This run uses the ASAP7 PDK with modified .lib files. The gates' delay, capacitance and power values were changed, so the results differ from those of the original ASAP7. The other PDK files (.lef, .gds, wire RC) are unchanged.

**src/rtl/alu_ctrl_pkg.sv**
```systemverilog
// Shared encodings for the ALU control sequencer: control words, main-decoder
// operation classes and the sequencer FSM state type.
package alu_ctrl_pkg;

    localparam logic [2:0] CTRL_ADD = 3'd0;
    localparam logic [2:0] CTRL_SUB = 3'd1;
    localparam logic [2:0] CTRL_AND = 3'd2;
    localparam logic [2:0] CTRL_OR  = 3'd3;
    localparam logic [2:0] CTRL_SLT = 3'd4;
    localparam logic [2:0] CTRL_XOR = 3'd5;
    localparam logic [2:0] CTRL_NOR = 3'd6;
    localparam logic [2:0] CTRL_MUL = 3'd7;

    localparam logic [2:0] AOP_ADD   = 3'b000;
    localparam logic [2:0] AOP_SUB   = 3'b001;
    localparam logic [2:0] AOP_MEM   = 3'b010;
    localparam logic [2:0] AOP_AND   = 3'b011;
    localparam logic [2:0] AOP_OR    = 3'b100;
    localparam logic [2:0] AOP_SLT   = 3'b101;
    localparam logic [2:0] AOP_RSVD  = 3'b110;
    localparam logic [2:0] AOP_RTYPE = 3'b111;

    typedef enum logic {
        IDLE    = 1'b0,
        MUL_RUN = 1'b1
    } state_t;

endpackage

```
**src/rtl/alu_ctrl_decode.sv**
```systemverilog
// Combinational aluop/func -> ALU control table; zero latency, no flow control.
// Multiply decode exists only when ALU_CONTROL_SEQ_MUL_EN is defined.
module alu_ctrl_decode
    import alu_ctrl_pkg::*;
#(
    parameter int FUNC_W = 3
) (
    input  logic [2:0]        aluop,
    input  logic [FUNC_W-1:0] func,
    output logic [2:0]        ctrl,
`ifdef ALU_CONTROL_SEQ_MUL_EN
    output logic              is_mul,
`endif
    output logic              illegal
);

    always_comb begin
        ctrl    = CTRL_ADD;
        illegal = 1'b0;
`ifdef ALU_CONTROL_SEQ_MUL_EN
        is_mul  = 1'b0;
`endif
        case (aluop)
            AOP_ADD, AOP_MEM: ctrl = CTRL_ADD;
            AOP_SUB:          ctrl = CTRL_SUB;
            AOP_AND:          ctrl = CTRL_AND;
            AOP_OR:           ctrl = CTRL_OR;
            AOP_SLT:          ctrl = CTRL_SLT;
            AOP_RSVD:         illegal = 1'b1;
            AOP_RTYPE: begin
                // Only the low three function bits carry meaning.
                case (func[2:0])
                    3'b000: ctrl = CTRL_ADD;
                    3'b001: ctrl = CTRL_SUB;
                    3'b010: ctrl = CTRL_AND;
                    3'b011: ctrl = CTRL_OR;
                    3'b100: ctrl = CTRL_SLT;
                    3'b101: ctrl = CTRL_XOR;
                    3'b110: ctrl = CTRL_NOR;
                    default: begin
`ifdef ALU_CONTROL_SEQ_MUL_EN
                        ctrl   = CTRL_MUL;
                        is_mul = 1'b1;
`else
                        illegal = 1'b1;
`endif
                    end
                endcase
            end
            default: ctrl = CTRL_ADD;
        endcase
    end

endmodule

```
**src/rtl/alu_control_seq.sv**
```systemverilog
// ALU control sequencer: latency 1 (multiply MULT_CYCLES+1, with ALU_CONTROL_SEQ_MUL_EN);
// ready_o drops while a multiply runs, requests offered then are ignored, not queued.
module alu_control_seq
    import alu_ctrl_pkg::*;
#(
    parameter int FUNC_W      = 3,
    parameter int CTRL_W      = 3,
    parameter int MULT_CYCLES = 8
) (
    input  logic              clk,
    input  logic              reset,
    input  logic              valid_i,
    input  logic [2:0]        aluop_i,
    input  logic [FUNC_W-1:0] func_i,
    input  logic              flush_i,
    output logic              ready_o,
    output logic [CTRL_W-1:0] ctrl_o,
    output logic              ctrl_valid_o,
    output logic              mult_busy_o,
    output logic              illegal_o
);

    logic [2:0]        dec_ctrl;
    logic              dec_illegal;
    logic              accept;
    logic [CTRL_W-1:0] ctrl_d;
    logic              ctrl_valid_d;
    logic              illegal_d;

    assign accept = valid_i & ready_o & ~flush_i;

`ifdef ALU_CONTROL_SEQ_MUL_EN
    localparam int              CNT_W    = $clog2(MULT_CYCLES + 1);
    localparam logic [CNT_W-1:0] CNT_LOAD = CNT_W'(MULT_CYCLES - 1);

    state_t           state_q, state_d;
    logic [CNT_W-1:0] cnt_q, cnt_d;
    logic             dec_is_mul;

    alu_ctrl_decode #(.FUNC_W(FUNC_W)) u_decode (
        .aluop   (aluop_i),
        .func    (func_i),
        .ctrl    (dec_ctrl),
        .is_mul  (dec_is_mul),
        .illegal (dec_illegal)
    );

    assign ready_o     = (state_q == IDLE);
    assign mult_busy_o = (state_q == MUL_RUN);

    always_ff @(posedge clk or posedge reset) begin
        if (reset) begin
            state_q <= IDLE;
            cnt_q   <= '0;
        end else begin
            state_q <= state_d;
            cnt_q   <= cnt_d;
        end
    end

    always_comb begin
        state_d      = state_q;
        cnt_d        = cnt_q;
        ctrl_d       = ctrl_o;
        ctrl_valid_d = 1'b0;
        illegal_d    = 1'b0;
        case (state_q)
            IDLE: begin
                if (accept) begin
                    if (dec_is_mul) begin
                        state_d = MUL_RUN;
                        cnt_d   = CNT_LOAD;
                    end else begin
                        ctrl_d       = CTRL_W'(dec_ctrl);
                        ctrl_valid_d = 1'b1;
                        illegal_d    = dec_illegal;
                    end
                end
            end
            MUL_RUN: begin
                // Flush beats completion: a cancelled multiply never pulses.
                if (flush_i) begin
                    state_d = IDLE;
                    cnt_d   = '0;
                end else if (cnt_q == '0) begin
                    state_d      = IDLE;
                    ctrl_d       = CTRL_W'(CTRL_MUL);
                    ctrl_valid_d = 1'b1;
                end else begin
                    cnt_d = cnt_q - CNT_W'(1);
                end
            end
            default: begin
                state_d = IDLE;
                cnt_d   = '0;
            end
        endcase
    end
`else
    alu_ctrl_decode #(.FUNC_W(FUNC_W)) u_decode (
        .aluop   (aluop_i),
        .func    (func_i),
        .ctrl    (dec_ctrl),
        .illegal (dec_illegal)
    );

    assign ready_o     = 1'b1;
    assign mult_busy_o = 1'b0;

    always_comb begin
        ctrl_d       = ctrl_o;
        ctrl_valid_d = 1'b0;
        illegal_d    = 1'b0;
        if (accept) begin
            ctrl_d       = CTRL_W'(dec_ctrl);
            ctrl_valid_d = 1'b1;
            illegal_d    = dec_illegal;
        end
    end
`endif

    always_ff @(posedge clk or posedge reset) begin
        if (reset) begin
            ctrl_o       <= '0;
            ctrl_valid_o <= 1'b0;
            illegal_o    <= 1'b0;
        end else begin
            ctrl_o       <= ctrl_d;
            ctrl_valid_o <= ctrl_valid_d;
            illegal_o    <= illegal_d;
        end
    end

endmodule

```
**config.mk**
```make
export PLATFORM = asap7
export DESIGN_NAME = alu_control_seq
export DESIGN_NICKNAME = d
export VERILOG_FILES = /design/src/rtl/alu_ctrl_pkg.sv /design/src/rtl/alu_ctrl_decode.sv /design/src/rtl/alu_control_seq.sv
export SDC_FILE = /design/constraint.sdc
export NUM_CORES = 1
export LEC_CHECK = 0
export BUFFER_PORTS_ARGS = -buffer_cell BUFx2_ASAP7_75t_R
export CAP_MARGIN = 20
export CORE_AREA = 1.5 1.5 5.6 5.8
export CORNER = WC
export CTS_BUF_LIST = BUFx4_ASAP7_75t_R
export DETAILED_ROUTE_END_ITERATION = 7
export DIE_AREA = 0 0 7.1 7.3
export GPL_ROUTABILITY_DRIVEN = 0
export PLACE_DENSITY = 0.65
export SLEW_MARGIN = 25
export SYNTH_ARGS = -nofsm -noshare
export SYNTH_HDL_FRONTEND = slang
export SYNTH_SLANG_ARGS = --single-unit
export WC_NLDM_LIB_FILES = /design/modified/asap7sc7p5t_AO_RVT_SS_nldm_211120.lib /design/modified/asap7sc7p5t_INVBUF_RVT_SS_nldm_220122.lib /design/modified/asap7sc7p5t_OA_RVT_SS_nldm_211120.lib /design/modified/asap7sc7p5t_SIMPLE_RVT_SS_nldm_211120.lib /design/modified/asap7sc7p5t_SEQ_RVT_SS_nldm_220123.lib
```
**constraint.sdc**
```tcl
# times in ps, capacitances in fF
create_clock -name clk -period 220 [get_ports clk]
set_input_delay 0 -clock clk [delete_from_list [all_inputs] [get_ports clk]]
set_output_delay 0 -clock clk [all_outputs]
set_load 3 [all_outputs]
```
**asap7_excerpts/config.mk**
```make
# Excerpt of asap7/config.mk
# The design's config.mk overrides what is set with ?=.
export DONT_USE_CELLS          = *x1p*_ASAP7* *xp*_ASAP7*
export DONT_USE_CELLS          += SDF* ICG*
export IO_PLACER_H             ?= M4
export IO_PLACER_V             ?= M5
export MIN_ROUTING_LAYER       ?= M2
export MIN_CLK_ROUTING_LAYER   ?= M4
export MAX_ROUTING_LAYER       ?= M7
```
**asap7_excerpts/tech.lef**
```lef
# Excerpt of asap7/lef/asap7_tech_1x_201209.lef
LAYER M2
  TYPE ROUTING ;
  DIRECTION HORIZONTAL ;
  WIDTH 0.018 ;
  PITCH 0.045 0.036 ;
END M2
LAYER M3
  TYPE ROUTING ;
  DIRECTION VERTICAL ;
  PITCH 0.036 ;
  WIDTH 0.018 ;
END M3
LAYER M4
  TYPE ROUTING ;
  DIRECTION HORIZONTAL ;
  PITCH 0.048 ;
  WIDTH 0.024 ;
END M4
LAYER M5
  TYPE ROUTING ;
  DIRECTION VERTICAL ;
  PITCH 0.048 ;
  WIDTH 0.024 ;
END M5
LAYER M6
  TYPE ROUTING ;
  DIRECTION HORIZONTAL ;
  PITCH 0.064 ;
  WIDTH 0.032 ;
END M6
LAYER M7
  TYPE ROUTING ;
  DIRECTION VERTICAL ;
  PITCH 0.064 ;
  WIDTH 0.032 ;
  TYPE ROUTING ;
  DIRECTION VERTICAL ;
END M7
# Excerpt of asap7/lef/asap7sc7p5t_28_R_1x_220121a.lef
SITE asap7sc7p5t
  CLASS CORE ;
  SIZE 0.054 BY 0.270 ;
END asap7sc7p5t
```
**asap7_excerpts/setRC.tcl**
```tcl
# Excerpt of asap7/setRC.tcl
# kohm/um and fF/um, for estimates until the routed wires are extracted.
set_layer_rc -layer M2 -resistance 4.62311E-02 -capacitance 1.84542E-01
set_layer_rc -layer M3 -resistance 3.63251E-02 -capacitance 1.53955E-01
set_layer_rc -layer M4 -resistance 2.03083E-02 -capacitance 1.89434E-01
set_layer_rc -layer M5 -resistance 1.93005E-02 -capacitance 1.71593E-01
set_layer_rc -layer M6 -resistance 1.18619E-02 -capacitance 1.76146E-01
set_layer_rc -layer M7 -resistance 1.25311E-02 -capacitance 1.47030E-01
set_wire_rc -signal -resistance 3.23151E-02 -capacitance 1.73323E-01
set_wire_rc -clock -resistance 5.13971E-02 -capacitance 1.44549E-01
```
**asap7_excerpts/modified/cells.lib**
```liberty
/* Modified .lib (not the original ASAP7 values) */
/* An excerpt, not the whole library; the values are the modified ones that the flow read. Cells:
   for some kinds of gate, the type with the most total area after synthesis (run 1). Some cells of
   the worst setup path after synthesis (run 1) are included. Some of that path's arcs have their
   delay table, with only the index points near the path's slews and loads. The other tables are
   samples, cut to their first index points. Units and nominal conditions, the same in each file,
   are given once. Other cells, attributes and tables are omitted. */
/* /design/modified/asap7sc7p5t_AO_RVT_SS_nldm_211120.lib (modified) */
library (asap7sc7p5t_AO_RVT_SS_nldm_211120) {
  delay_model : table_lookup;
  capacitive_load_unit (1,ff);
  leakage_power_unit : "1pW";
  time_unit : "1ps";
  voltage_unit : "1V";
  input_threshold_pct_fall : 50;
  input_threshold_pct_rise : 50;
  nom_voltage : 0.63;
  output_threshold_pct_fall : 50;
  output_threshold_pct_rise : 50;
  slew_lower_threshold_pct_fall : 10;
  slew_lower_threshold_pct_rise : 10;
  slew_upper_threshold_pct_fall : 90;
  slew_upper_threshold_pct_rise : 90;
  lu_table_template (delay_template_7x7_x1) {
    variable_1 : input_net_transition;
    variable_2 : total_output_net_capacitance;
  }
  power_lut_template (power_template_7x7_x1) {
    variable_1 : input_transition_time;
    variable_2 : total_output_net_capacitance;
  }
  cell (AO221x2_ASAP7_75t_R) {
    area : 0.16038;
    leakage_power () {
      value : 2041.48;
    }
    pin (Y) {
      direction : output;
      function : "(A1 * A2) + (B1 * B2) + (C)";
      timing () {
        related_pin : "A1";
        timing_sense : positive_unate;
        timing_type : combinational;
        cell_rise (delay_template_7x7_x1) {
          index_1 ("5, 10, 20");
          index_2 ("1.44, 2.88, 5.76");
          values ( \
            "37.4564, 43.263, 52.8279", \
            "38.7291, 44.5198, 54.0994", \
            "41.3911, 47.1779, 56.752" \
          );
        }
      }
      internal_power () {
        related_pin : "C";
        when : "(!A1 * !A2 * !B1 * !B2)";
        rise_power (power_template_7x7_x1) {
          index_1 ("5, 10, 20");
          index_2 ("1.44, 2.88, 5.76");
          values ( \
            "0.139076, 0.14478, 0.150444", \
            "0.137845, 0.143341, 0.149113", \
            "0.135378, 0.140147, 0.145708" \
          );
        }
      }
    }
    pin (A1) {
      direction : input;
      capacitance : 0.493231;
      rise_capacitance : 0.488514;
      fall_capacitance : 0.493231;
    }
    pin (A2) {
      direction : input;
      capacitance : 0.457165;
      rise_capacitance : 0.456383;
      fall_capacitance : 0.457165;
    }
    pin (B1) {
      direction : input;
      capacitance : 0.546428;
      rise_capacitance : 0.546092;
      fall_capacitance : 0.546428;
    }
    pin (B2) {
      direction : input;
      capacitance : 0.509164;
      rise_capacitance : 0.509164;
      fall_capacitance : 0.504882;
    }
    pin (C) {
      direction : input;
      capacitance : 0.506028;
      rise_capacitance : 0.501605;
      fall_capacitance : 0.506028;
    }
  }
}
/* /design/modified/asap7sc7p5t_INVBUF_RVT_SS_nldm_220122.lib (modified) */
library (asap7sc7p5t_INVBUF_RVT_SS_nldm_211120) {
  lu_table_template (delay_template_7x7_x1) {
    variable_1 : input_net_transition;
    variable_2 : total_output_net_capacitance;
  }
  power_lut_template (power_template_7x7_x1) {
    variable_1 : input_transition_time;
    variable_2 : total_output_net_capacitance;
  }
  cell (BUFx2_ASAP7_75t_R) {
    area : 0.0729;
    leakage_power () {
      value : 2036.77;
    }
    pin (Y) {
      direction : output;
      function : "A";
      timing () {
        related_pin : "A";
        timing_sense : positive_unate;
        timing_type : combinational;
        cell_rise (delay_template_7x7_x1) {
          index_1 ("5, 10, 20");
          index_2 ("1.44, 2.88");
          values ( \
            "19.5257, 23.7638", \
            "21.0434, 25.3005", \
            "23.9176, 28.1363" \
          );
        }
      }
    }
    pin (A) {
      direction : input;
      capacitance : 0.54702;
      rise_capacitance : 0.54702;
      fall_capacitance : 0.546885;
    }
  }
  cell (INVx1_ASAP7_75t_R) {
    area : 0.04374;
    leakage_power () {
      value : 579.87;
    }
    pin (Y) {
      direction : output;
      function : "!A";
      timing () {
        related_pin : "A";
        timing_sense : negative_unate;
        timing_type : combinational;
        cell_rise (delay_template_7x7_x1) {
          index_1 ("20, 40");
          index_2 ("1.44, 2.88, 5.76");
          values ( \
            "28.6412, 41.9213, 68.2159", \
            "38.3615, 52.7753, 79.1459" \
          );
        }
      }
      internal_power () {
        related_pin : "A";
        rise_power (power_template_7x7_x1) {
          index_1 ("5, 10, 20");
          index_2 ("0.72, 1.44, 2.88");
          values ( \
            "0.0728676, 0.0739925, 0.0747921", \
            "0.0707846, 0.0723879, 0.0733306", \
            "0.0683978, 0.0695063, 0.0706876" \
          );
        }
      }
    }
    pin (A) {
      direction : input;
      capacitance : 0.706095;
      rise_capacitance : 0.706095;
      fall_capacitance : 0.705297;
    }
  }
}
/* /design/modified/asap7sc7p5t_OA_RVT_SS_nldm_211120.lib (modified) */
library (asap7sc7p5t_OA_RVT_SS_nldm_211120) {
  lu_table_template (delay_template_7x7_x1) {
    variable_1 : input_net_transition;
    variable_2 : total_output_net_capacitance;
  }
  cell (OA21x2_ASAP7_75t_R) {
    area : 0.10206;
    leakage_power () {
      value : 3419.08;
    }
    pin (Y) {
      direction : output;
      function : "(A1 * B) + (A2 * B)";
      timing () {
        related_pin : "A1";
        timing_sense : positive_unate;
        timing_type : combinational;
        cell_rise (delay_template_7x7_x1) {
          index_1 ("40, 80");
          index_2 ("1.44, 2.88");
          values ( \
            "33.3777, 37.9874", \
            "41.6918, 46.3911" \
          );
        }
      }
    }
    pin (A1) {
      direction : input;
      capacitance : 0.523265;
      rise_capacitance : 0.518498;
      fall_capacitance : 0.523265;
    }
    pin (A2) {
      direction : input;
      capacitance : 0.553782;
      rise_capacitance : 0.553782;
      fall_capacitance : 0.552988;
    }
    pin (B) {
      direction : input;
      capacitance : 0.54224;
      rise_capacitance : 0.54224;
      fall_capacitance : 0.536058;
    }
  }
}
/* /design/modified/asap7sc7p5t_SIMPLE_RVT_SS_nldm_211120.lib (modified) */
library (asap7sc7p5t_SIMPLE_RVT_SS_nldm_211120) {
  lu_table_template (delay_template_7x7_x1) {
    variable_1 : input_net_transition;
    variable_2 : total_output_net_capacitance;
  }
  cell (AND4x2_ASAP7_75t_R) {
    area : 0.11664;
    leakage_power () {
      value : 1989.03;
    }
    pin (Y) {
      direction : output;
      function : "(A * B * C * D)";
      timing () {
        related_pin : "A";
        timing_sense : positive_unate;
        timing_type : combinational;
        cell_rise (delay_template_7x7_x1) {
          index_1 ("5, 10, 20");
          index_2 ("1.44, 2.88, 5.76");
          values ( \
            "57.2033, 66.1056, 80.3756", \
            "58.4685, 67.3303, 81.6479", \
            "61.2701, 70.093, 84.4044" \
          );
        }
      }
    }
    pin (A) {
      direction : input;
      capacitance : 0.67334;
      rise_capacitance : 0.672841;
      fall_capacitance : 0.67334;
    }
    pin (B) {
      direction : input;
      capacitance : 0.622377;
      rise_capacitance : 0.622377;
      fall_capacitance : 0.610743;
    }
    pin (C) {
      direction : input;
      capacitance : 0.61795;
      rise_capacitance : 0.61795;
      fall_capacitance : 0.605209;
    }
    pin (D) {
      direction : input;
      capacitance : 0.639511;
      rise_capacitance : 0.639511;
      fall_capacitance : 0.625322;
    }
  }
  cell (NAND2x1_ASAP7_75t_R) {
    area : 0.08748;
    leakage_power () {
      value : 1795.02;
    }
    pin (Y) {
      direction : output;
      function : "(!A) + (!B)";
      timing () {
        related_pin : "A";
        timing_sense : negative_unate;
        timing_type : combinational;
        cell_rise (delay_template_7x7_x1) {
          index_1 ("5, 10, 20");
          index_2 ("0.72, 1.44");
          values ( \
            "12.077, 15.9064", \
            "13.4035, 17.2658", \
            "16.2578, 20.0966" \
          );
        }
      }
    }
    pin (A) {
      direction : input;
      capacitance : 0.860156;
      rise_capacitance : 0.860156;
      fall_capacitance : 0.829951;
    }
    pin (B) {
      direction : input;
      capacitance : 0.859733;
      rise_capacitance : 0.859647;
      fall_capacitance : 0.859733;
    }
  }
  cell (NOR2x1_ASAP7_75t_R) {
    area : 0.08748;
    leakage_power () {
      value : 1217.28;
    }
    pin (Y) {
      direction : output;
      function : "(!A * !B)";
      timing () {
        related_pin : "A";
        timing_sense : negative_unate;
        timing_type : combinational;
        cell_rise (delay_template_7x7_x1) {
          index_1 ("5, 10, 20");
          index_2 ("0.72, 1.44");
          values ( \
            "18.9648, 25.2889", \
            "21.1844, 27.5555", \
            "25.027, 31.4456" \
          );
        }
      }
    }
    pin (A) {
      direction : input;
      capacitance : 0.987215;
      rise_capacitance : 0.958747;
      fall_capacitance : 0.987215;
    }
    pin (B) {
      direction : input;
      capacitance : 1.00344;
      rise_capacitance : 1.00344;
      fall_capacitance : 1.00163;
    }
  }
  cell (TIEHIx1_ASAP7_75t_R) {
    area : 0.04374;
    leakage_power () {
      value : 1.19623;
    }
    pin (H) {
      direction : output;
      function : "1";
    }
  }
}
/* /design/modified/asap7sc7p5t_SEQ_RVT_SS_nldm_220123.lib (modified) */
library (asap7sc7p5t_SEQ_RVT_SS_nldm_220123) {
  lu_table_template (delay_template_7x7) {
    variable_1 : input_net_transition;
    variable_2 : total_output_net_capacitance;
  }
  power_lut_template (passive_power_template_7x1) {
    variable_1 : input_transition_time;
  }
  cell (DFFASRHQNx1_ASAP7_75t_R) {
    area : 0.37908;
    leakage_power () {
      value : 6246.85;
    }
    pin (QN) {
      direction : output;
      function : "IQN";
      timing () {
        related_pin : "CLK";
        timing_sense : non_unate;
        timing_type : rising_edge;
        cell_fall (delay_template_7x7) {
          index_1 ("5, 10, 20");
          index_2 ("0.72, 1.44");
          values ( \
            "64.2762, 71.7587", \
            "65.7419, 73.2413", \
            "68.7032, 76.1838" \
          );
        }
      }
    }
    pin (CLK) {
      direction : input;
      capacitance : 0.520778;
      rise_capacitance : 0.520778;
      fall_capacitance : 0.520075;
      internal_power () {
        when : "(!D * !RESETN * !SETN * !QN)";
        rise_power (passive_power_template_7x1) {
          index_1 ("5, 10");
          values ( \
            "0.154956, 0.153808" \
          );
        }
      }
    }
    pin (D) {
      direction : input;
      capacitance : 0.633373;
      rise_capacitance : 0.633373;
      fall_capacitance : 0.626032;
    }
    pin (RESETN) {
      direction : input;
      capacitance : 0.84483;
      rise_capacitance : 0.84483;
      fall_capacitance : 0.841279;
    }
    pin (SETN) {
      direction : input;
      capacitance : 1.23169;
      rise_capacitance : 1.23169;
      fall_capacitance : 1.23108;
    }
    ff (IQN,IQNN) {
      clear : "!SETN";
      clocked_on : "CLK";
      next_state : "!D";
      preset : "!RESETN";
    }
  }
}
```
(results with the modified .lib)
Yosys cells after proc, flatten, opt, wreduce, memory -nomap -nowiden
Index checks and enable logic that the tools add are counted.
{ "word_totals": {"output_inout_bits": 7, "register_bits": 5} }
{ "op_classes": {"reduce_logical": 2, "n_bitwise": 2, "muxes": 6, "eq_ne": 12} }
{ "ops": {"columns": ["cell", "count"], "rows": [
  ["3-bit equality test, second input constant", 7],
  ["3-bit case mux with 6 select lines", 1],
  ["3-bit case mux with 5 select lines", 1],
  ["3-bit by 2-bit equality test with 1-bit output, second input constant", 3],
  ["7-bit OR reduction", 1],
  ["3-bit by 1-bit equality test with 1-bit output, second input constant", 2],
  ["3-bit zero test", 1],
  ["1-bit two-way mux", 3],
  ["1-bit case mux with 2 select lines", 1],
  ["1-bit AND", 1],
  ["1-bit NOT", 1]
]} }

Logic depth before layout (Yosys ltp)
Gate-level depths: netlist (run 1).
{ "logic_depth": {"depth_word": 5, "depth_mapped": 5} }

Hierarchy
Synthesis (run 1) repeated with hierarchy kept, for this count alone.
{ "hier_totals": {"cells_unflattened": 43, "hier_area_um2": 4.855} }
{ "modules_own_cells": {"columns": ["module", "cells_per_inst", "area_per_inst_um2", "instances"], "rows": [
  ["alu_control_seq", 25, 3.353, 1],
  ["alu_ctrl_decode", 18, 1.502, 1]
]} }

Least setup slack after synthesis (run 1)
No wires, ideal clock.
{ "synth_path": {"kind": "register to register", "startpoint": "reg ctrl_o[0] (netlist name)", "endpoint": "reg ctrl_o[0]", "setup_time_ps": 27.1, "required_time_ps": 192.9, "slack_ps": 39.3, "path_stages_with_launch": 3, "n_path_buf": 0, "arrival_time_ps": 153.6, "path_cell_list": "DFFASRHQNx1 -> INVx1 -> OA21x2"} }
{ "synth_rtl": {"columns": ["element", "line_no", "text"], "rows": [
  ["to (signal assigned)", "alu_control_seq.sv:128", "ctrl_o <= ctrl_d;"],
  ["to (decl)", "alu_control_seq.sv:17", "output logic [CTRL_W-1:0] ctrl_o,"]
]} }

Final worst setup path (run 1)
{ "layout_path": {"startpoint": "reg ctrl_o[2]", "endpoint": "out ctrl_o[2]"} }
No word-level cell between the ends.

Use of the excerpt's cells after synthesis (run 1)
{ "synth_cell_usage": {"columns": ["lib_cell", "count", "area_um2"], "rows": [
  ["DFFASRHQNx1", 5, 1.895],
  ["INVx1", 9, 0.394],
  ["AO221x2", 2, 0.321],
  ["NAND2x1", 3, 0.262],
  ["OA21x2", 2, 0.204],
  ["BUFx2", 2, 0.146],
  ["AND4x2", 1, 0.117],
  ["NOR2x1", 1, 0.087],
  ["TIEHIx1", 1, 0.044],
  ["other types (11)", 12, 1.181],
  ["all cells", 38, 4.651]
]} }

Cell delays on the worst setup path before layout (run 1)
No wires, ideal clock.
{ "synth_path_start": {"kind": "register to register", "launch_clock_arrival_ps": 0.0} }
{ "synth_arcs": {"columns": ["lib_cell", "pins", "edges", "in_slew_ps", "output_load_fF", "arc_delay_ps"], "rows": [
  ["DFFASRHQNx1", "CLK->QN", "rise->fall", 0.0, 0.71, 62.7],
  ["INVx1", "A->Y", "fall->rise", 27.9, 3.52, 52.0],
  ["OA21x2", "A1->Y", "rise->rise", 79.2, 0.63, 38.9]
]} }
{ "synth_path_end": {"arrival_time_ps": 153.6, "required_time_ps": 192.9, "slack_ps": 39.3} }

(results with the modified .lib)
==> results.md, run 1 <==
- Most common cell in the netlist: INVx1
- Global-route wire length before repair: 152 um
- Vias in the first global route: 392
- Grt M4 use: 2.11%
- Crit share post-route: 84.9%
- DR WL M4: 10 um
- Yosys reg bits: 5
- CP Launch Point: ctrl_o[2]
- Largest net degree at the start of global routing: 7
- Setup violators final: 0
- Layout cell share with drive strength beyond 1: 50.8%
- Worst-Skew Late Latency: 51 ps
- Maximum root-to-sink buffer count: 2
- Leak: 75.5 nW
- Die area: 51.8 sq um
- Timing endpoint of the critical path: ctrl_o[2]
- GRT Overall Usage: 2.49%
- CTS buffer count: 3
- Reg2reg start: ctrl_o[2]
- R2R Setup Slk: 65 ps
- Placed cell area: 6.62 sq um
- Actual slew at the worst max-slew pin: 102 ps
- Synthesized cell area: 4.65 sq um
- Rows: 15
- Avg WL per Cell: 1.00 um
- Max Freq: 5350 MHz
- Setup_tns: 0 ps
- Final Max Tran Viols: 0
- Register area share after synthesis: 40.8%
- DPL Wire Length: 79.1 um
- Net count, final: 74
- Share of the synthesized area in the top cell type: 40.8%
- Status: completed
- FF-to-FF path depth: 2
- Worst setup SP type: register
- Clock skew: 0 ps
- I/O pins: 17
- Wl on M2: 36 um
- Yosys top cell by area: DFFASRHQNx1
- Sink Count: 5
- Core ar.: 16.4 sq um
- Critical Path AT: 187 ps
- List of most frequent post-synthesis cells: INVx1 (9), DFFASRHQNx1 (5), NAND2x1 (3)
- Port Buf Inserts: 14
- Global route overflow: 0
- Synthesis-to-layout area growth: 57.4%
- Ys flop type: DFFASRHQNx1
- Top cells by area, synth: DFFASRHQNx1 (41%), INVx1 (8.5%), AO221x2 (6.9%), NAND2x1 (5.6%), OA21x2 (4.4%)
- WL final: 93 um
- Library cells used by synthesis: 20
- Final Hold Viols: 0
- Min Tclk post-route: 187 ps
- Die height: 7.30 um
- Critical Path RT: 220 ps
- Max-cap violations: 0
- Fillers: 100
- Initial Util: 28.4%
- Cell area after layout: 7.32 sq um
- CP Max Fanout: 2
- Die W: 7.10 um
- DRC: 0
- Slew margin rel.: 68.0%
- RSZ-0062 raised after global routing: false
- Tightest Hold Check Type: in -> async
- Clk root buf: BUFx4
- Global routing's busiest layer: M3
- Syn avg cell area: 0.122 sq um
- Vias after detailed routing: 375
- Critical path class: reg -> out
- Peak VDD IR: 1.50 mV
- CTS tree: done
- Reg-to-Reg End: ctrl_o[2]
- GR Layer Usage M3: 4.35%
- Ys async rst share: 100%
- Tot Pwr: 0.0580 mW
- M3 Wirelength: 38 um
- GR Util M2: 4.02%
- Post-CTS Resized: 0
- PD cells: 7920 mW/mm^2
- Crit end category: primary output
- CTS clk-pin slew, worst paths: 14 ps
- # diodes: 0
- Syn Inst Count: 38
- Iter 0 DRT Violations: 0
- Vias per inst: 4.03
- CTS H-tree lvls: 1
- Synth Warn #: 1
- Final antenna-violating net count: 0
- 1st-pass router iterations: 1
## sequential cells by signal (all words and copies together), names as in the netlist
| signal | cells |
|---|---|
| ctrl_o | 3 |
| ctrl_valid_o | 1 |
| illegal_o | 1 |
## power by group
part           internal [mW]  total (mW)  switching (mW)  leakage, nW
Sequential            0.0131      0.0136        0.000569         17.3
Clock                 0.0182      0.0274         0.00913         7.13
Combinational        0.00666      0.0170          0.0103         51.1
## cells by family (layout without fill, tap and decap cells)
kind of cell	after synthesis	in the layout	share of synthesized area, %
compound gates	9	9	22.6
buf+inv	13	33	15.7
flops	5	5	40.8
other cells	2	7	1.88
simple gates	9	9	19.1
## worst min path at each step
stage | startpoint | slack (ps) | depth (start not counted) | to
after floorplan | reset | 9 | 1 | ctrl_o[0]
after global placement | reset | 36 | 2 | ctrl_valid_o
after detailed placement | reset | 35 | 2 | ctrl_o[0]
after CTS | reset | 0.5 | 3 | ctrl_valid_o
after global routing | reset | 4 | 3 | ctrl_o[0]
final | reset | 0.6 | 3 | ctrl_o[0]
## layout by cell type (no fill, tap or decap)
| cell type | instances |
|---|---|
| BUFx2 | 18 |
| OA21x2 | 2 |
| NAND2x1 | 3 |
| INVx3 | 1 |
| NOR2x1 | 1 |
| OAI21x1 | 1 |
| AND4x1 | 1 |
| AND3x1 | 1 |
| TIELOx1 | 1 |
| BUFx4 | 4 |
| DFFASRHQNx1 | 5 |
| AO221x2 | 2 |
| AND4x2 | 1 |
| AND2x2 | 1 |
| AO21x2 | 1 |
| AO22x1 | 1 |
| AO21x1 | 2 |
| TIEHIx1 | 6 |
| INVx6 | 1 |
| INVx1 | 9 |
| NAND2x2 | 1 |
## worst max-delay path, cell delays in order, from the launching register on
cell and delay (ps):
DFFASRHQNx1 67, INVx1 34, BUFx2 35
## stage by stage
step / cells / setup slack (ps) / hold slack, ps / util, %
final: 93 / 33.1 / 0.561 / 44.6
after global routing: 93 / 28.7 / 3.50 / 44.6
after CTS: 93 / 33.3 / 0.525 / 44.6
after detailed placement: 85 / 32.4 / 35.3 / 40.4
after global placement: 85 / 32.8 / 35.5 / 40.4
after floorplan: 43 / 39.3 / 8.73 / -
## layer usage
layer,up-vias,share of wire (%)
M1,161,-
M5,0,7.5
M6,0,0
M7,-,0
M3,28,41
M2,175,39
M4,11,11
## final cells by class
| type | count | area [sq um] | area share [%] |
|---|---|---|---|
| clock buffer | 4 | 0.408 | 5.58 |
| tap | 30 | 0.875 | 12.0 |
| sequential | 5 | 1.90 | 25.9 |
| timing repair buffer | 18 | 1.31 | 17.9 |
| multi-input combinational | 18 | 1.94 | 26.5 |
| tie | 7 | 0.306 | 4.18 |
| inverter | 11 | 0.583 | 7.97 |
## timing repair
action / CTS / global route
setup buffers: 0 / 0
hold buffers: 4 / 0
hold endpoints to repair: 8 / 0
No activity file was read; power rests on OpenSTA's default activity.
==> run 2, diff against run 1 <==
==> constraint.sdc (replaced) <==
# times in ps, capacitances in fF
create_clock -name clk -period 186 [get_ports clk]
set_input_delay 0 -clock clk [delete_from_list [all_inputs] [get_ports clk]]
set_output_delay 0 -clock clk [all_outputs]
set_load 3 [all_outputs]
(results with the modified .lib)
==> results.md, run 2 (synthesis gave the netlist of run 1 again) <==
- Final antenna-violating net count: 0
- DR WL M4: 12 um
- PD cells: 9310 mW/mm^2
- FF-to-FF path depth: 3
- Status: completed
- Crit end category: primary output
- Maximum root-to-sink buffer count: 2
- I/O pins: 17
- Clock skew: 0 ps
- GRT Overall Usage: 2.55%
- Dpl cells: 89
- Iter 0 DRT Violations: 5
- CTS tree: done
- Max reg flops: 3
- Avg WL per Cell: 0.938 um
- Vias after detailed routing: 411
- Worst setup margin: 4.47 ps
- Max Freq: 5510 MHz
- Dpl ws: 5.92 ps
- Wl on M2: 33 um
- WL final: 91 um
- Min Tclk post-route: 182 ps
- Setup violators final: 0
- Global route overflow: 0
- Global-route wire length before repair: 157 um
- Slew margin rel.: 67.5%
- 1st-pass router iterations: 2
- Tightest Hold Check Type: in -> async
- Die height: 7.30 um
- Clk root buf: BUFx4
- Reg-to-Reg End: ctrl_o[2]
- Rows: 15
- Fillers: 97
- Die W: 7.10 um
- Worst setup SP type: register
- Max-cap violations: 0
- Most frequent cells in the layout: BUFx2 (20), INVx1 (6), TIEHIx1 (6)
- Leak: 82.2 nW
- CTS H-tree lvls: 1
- Worst-Skew Late Latency: 51 ps
- Critical path class: reg -> out
- Setup_tns: 0 ps
- CTS clk-pin slew, worst paths: 14 ps
- M3 Wirelength: 39 um
- Final Max Tran Viols: 0
- Net count, final: 78
- Critical Path RT: 186 ps
- Final Hold Viols: 0
- Most common cell after layout, fill and taps aside: BUFx2
- Crit share post-route: 97.6%
- Largest net degree at the start of global routing: 6
- Most flop-heavy register: ctrl_o
- Final cell count without fillers: 97
- Initial Util: 28.4%
- Sink Count: 5
- CP Max Fanout: 2
- Port Buf Inserts: 14
- Vias per inst: 4.24
- DPL Wire Length: 81.9 um
- Core ar.: 16.4 sq um
- Layout cell share with drive strength beyond 1: 58.2%
- # diodes: 0
- Actual slew at the worst max-slew pin: 104 ps
- Reg2reg start: ctrl_o[2]
- R2R Setup Slk: 13 ps
- Critical Path AT: 182 ps
- Die area: 51.8 sq um
- Largest registers: ctrl_o (3), ctrl_valid_o (1), illegal_o (1)
- Area of the multi-input gates: 1.94 sq um
- Vias in the first global route: 398
- Register Area: 1.90 sq um
- CTS buffer count: 3
- DRC: 0
- Peak VDD IR: 2.38 mV
- Synthesis-to-layout area growth: 65.2%
[run 2: cell types whose count changed in the layout (fill, tap and decap cells not counted)]
cell   previous run  this run
INVx1             9         6
INVx2             0         3
BUFx2            18        20
BUFx3             0         2
[run 2: final cells by class]
type,instances,share of cell area [%]
Timing Repair Buffer,22,21.3
Tie cell,7,3.98
Sequential cell,5,24.7
Tap cell,30,11.4
Multi-Input combinational cell,18,25.2
Clock buffer,4,5.31
Inverter,11,8.16
[run 2: per-stage QoR]
step | power, mW | utilization [%] | hold slack (ps) | instance area [sq um]
after floorplan | 0.0294 | - | 8.73 | 4.87
after global placement | 0.0366 | 42.1 | 35.9 | 6.91
after detailed placement | 0.0367 | 42.1 | 36.7 | 6.91
after CTS | 0.0707 | 46.0 | 1.39 | 7.55
after global routing | 0.0747 | 46.8 | 3.26 | 7.68
final | 0.0715 | 46.8 | 0.0247 | 7.68
[run 2: worst max-delay path by stage]
stage	start	endpoint	slack (ps)	cells past startpoint
2_1_floorplan	ctrl_o[0]	ctrl_o[0]	5	2
3_3_place_gp	func_i[0]	ctrl_o[0]	7	5
3_5_place_dp	flush_i	ctrl_o[2]	6	6
4_1_cts	ctrl_o[2]	ctrl_o[2]	0.5	2
5_1_grt	ctrl_o[0]	ctrl_o[0]	-1	2
6_report	ctrl_o[0]	ctrl_o[0]	4	2
[run 2: power by group]
part	internal (mW)	total [mW]	leakage, nW	switching (mW)
clock	0.0216	0.0328	7.13	0.0113
combinational	0.00937	0.0220	57.8	0.0125
sequential	0.0154	0.0168	17.3	0.00130
total	0.0464	0.0715	82.2	0.0251
[run 2: timing repair]
action                                  4_1_cts  5_1_grt
hold buffers                                  2        0
hold endpoints to repair                      6        0
setup buffers                                 1        1
resized for setup                             1        4
endpoints found under the setup margin        2        3
pin swaps                                     0        0
[run 2: worst max-delay path, cell delays in order (launching register included)]
cell and delay (ps):
DFFASRHQNx1 74, INVx2 25, BUFx2 31
[run 2: per-layer routing]
layer	up-vias	GRT usage, %	share of wire [%]
M7	-	0	0
M6	0	0	0
M4	9	2.27	13
M3	23	4.41	43
M1	168	-	-
M2	211	4.23	36
M5	0	1.87	5.5
==> run 3, diff against run 2 <==
--- a/config.mk
+++ b/config.mk
@@ -9,7 +9,7 @@
 export CAP_MARGIN = 20
 export CORE_AREA = 1.5 1.5 5.6 5.8
 export CORNER = WC
-export CTS_BUF_LIST = BUFx4_ASAP7_75t_R
+export CTS_BUF_LIST = BUFx16f_ASAP7_75t_R
 export DETAILED_ROUTE_END_ITERATION = 7
 export DIE_AREA = 0 0 7.1 7.3
 export GPL_ROUTABILITY_DRIVEN = 0
(results with the modified .lib)
==> results.md, run 3 (synthesis gave the netlist of run 1 again) <==
- PD cells: 15,000 mW/mm^2
- Worst-Skew Late Latency: 37 ps
- Final Hold Viols: 0
- Final cell count without fillers: 94
- Global-route wire length before repair: 159 um
- Peak VDD IR: 4.94 mV
- Synthesis-to-layout area growth: 71.8%
- Crit share post-route: 92.1%
- Die area: 51.8 sq um
- Setup_tns: 0 ps
- Dpl ws: 5.92 ps
- CTS clk-pin slew, worst paths: 8 ps
- Core ar.: 16.4 sq um
- Die W: 7.10 um
- Most flop-heavy register: ctrl_o
- Dpl cells: 89
- Maximum root-to-sink buffer count: 2
- Worst setup SP type: register
- Most frequent cells in the layout: BUFx2 (19), INVx1 (10), TIEHIx1 (6)
- Worst setup margin: 14.7 ps
- Post-cts hold buffer count: 1
- DRC: 0
- Crit end category: primary output
- Global route overflow: 0
- WL final: 95 um
- Fillers: 91
- Initial Util: 28.4%
- Setup violators final: 0
- 1st-pass router iterations: 2
- CTS tree: done
- Most common cell after layout, fill and taps aside: BUFx2
- Actual slew at the worst max-slew pin: 106 ps
- Vias per inst: 4.13
- Max-cap violations: 0
- Final antenna-violating net count: 0
- Post-CTS Resized: 0
- GRT Overall Usage: 2.68%
- Max Freq: 5840 MHz
- Wl on M2: 31 um
- Largest registers: ctrl_o (3), ctrl_valid_o (1), illegal_o (1)
- Port Buf Inserts: 14
- Avg WL per Cell: 1.01 um
- Clk root buf: BUFx16f
- I/O pins: 17
- Tightest Hold Check Type: in -> reg
- Net count, final: 75
- Vias in the first global route: 392
- Final Max Tran Viols: 0
- CTS buffer count: 3
- DPL Wire Length: 81.9 um
- M3 Wirelength: 41 um
- Status: completed
- Slew margin rel.: 66.9%
- Leak: 91.9 nW
- Critical Path RT: 186 ps
- Iter 0 DRT Violations: 7
- Layout cell share with drive strength beyond 1: 50.0%
- Sink Count: 5
- Min Tclk post-route: 171 ps
- Clock skew: 0 ps
- # diodes: 0
- DR WL M4: 16 um
- Die height: 7.30 um
- Post-CTS Setup Bufs: 0
- Vias after detailed routing: 388
- Largest net degree at the start of global routing: 6
- Max reg flops: 3
- Critical path class: reg -> out
- RSZ-0062 raised after global routing: false
- CTS H-tree lvls: 1
- Critical Path AT: 171 ps
- CP Max Fanout: 2
- Rows: 15
[run 3: cell count changes in the layout (fill, tap and decap cells not counted)]
cell	change
BUFx3	-2
BUFx2	-1
INVx2	-3
BUFx16f	+3
BUFx4	-4
INVx1	+4
[run 3: worst paths after layout]
check,slack [ps],endpoint,depth (start not counted),start
hold reg to reg,96,ctrl_o[0],2,ctrl_o[0]
hold / removal,15,illegal_o,3,aluop_i[0]
setup / recovery,15,ctrl_o[2],2,ctrl_o[2]
setup reg to reg,32,ctrl_o[2],2,ctrl_o[2]
min in group asynchronous,17,ctrl_valid_o,3,reset
max in group asynchronous,150,illegal_o,3,reset
[run 3: layout make-up]
class	count	area, sq um	area share (%)
multi-input cells	18	1.94	24.3
repair buffers	19	1.39	17.3
tie cells	7	0.306	3.83
clock inverters	1	0.0437	0.547
flip-flops and latches	5	1.90	23.7
clock buffers	3	0.962	12.0
well taps	30	0.875	10.9
inverters	11	0.583	7.30
[run 3: worst max-delay path, cell delays in order (launching register included)]
cell	delay [ps]
DFFASRHQNx1	68
INVx1	31
BUFx2	34
[run 3: report_power, final]
part	internal, mW	total [mW]	leakage (nW)	switching (mW)
Clock	0.0632	0.0828	23.2	0.0196
Combinational	0.00814	0.0203	51.4	0.0122
Sequential	0.0155	0.0163	17.3	0.000762
[run 3: routing by layer]
metal  share of wire [%]  track usage [%]
M5                   5.3             1.87
M6                     0                0
M2                    33             3.81
M7                     0                0
M4                    17             3.16
M3                    43             4.67
[run 3: through the flow]
stage	utilization, %	cell area (sq um)	hold WS [ps]	power [mW]
6_report	48.7	7.99	14.5	0.119
5_1_grt	48.7	7.99	16.7	0.123
4_1_cts	48.7	7.99	14.6	0.120
3_5_place_dp	42.1	6.91	36.7	0.0367
3_3_place_gp	42.1	6.91	35.9	0.0366
2_1_floorplan	-	4.87	8.73	0.0294
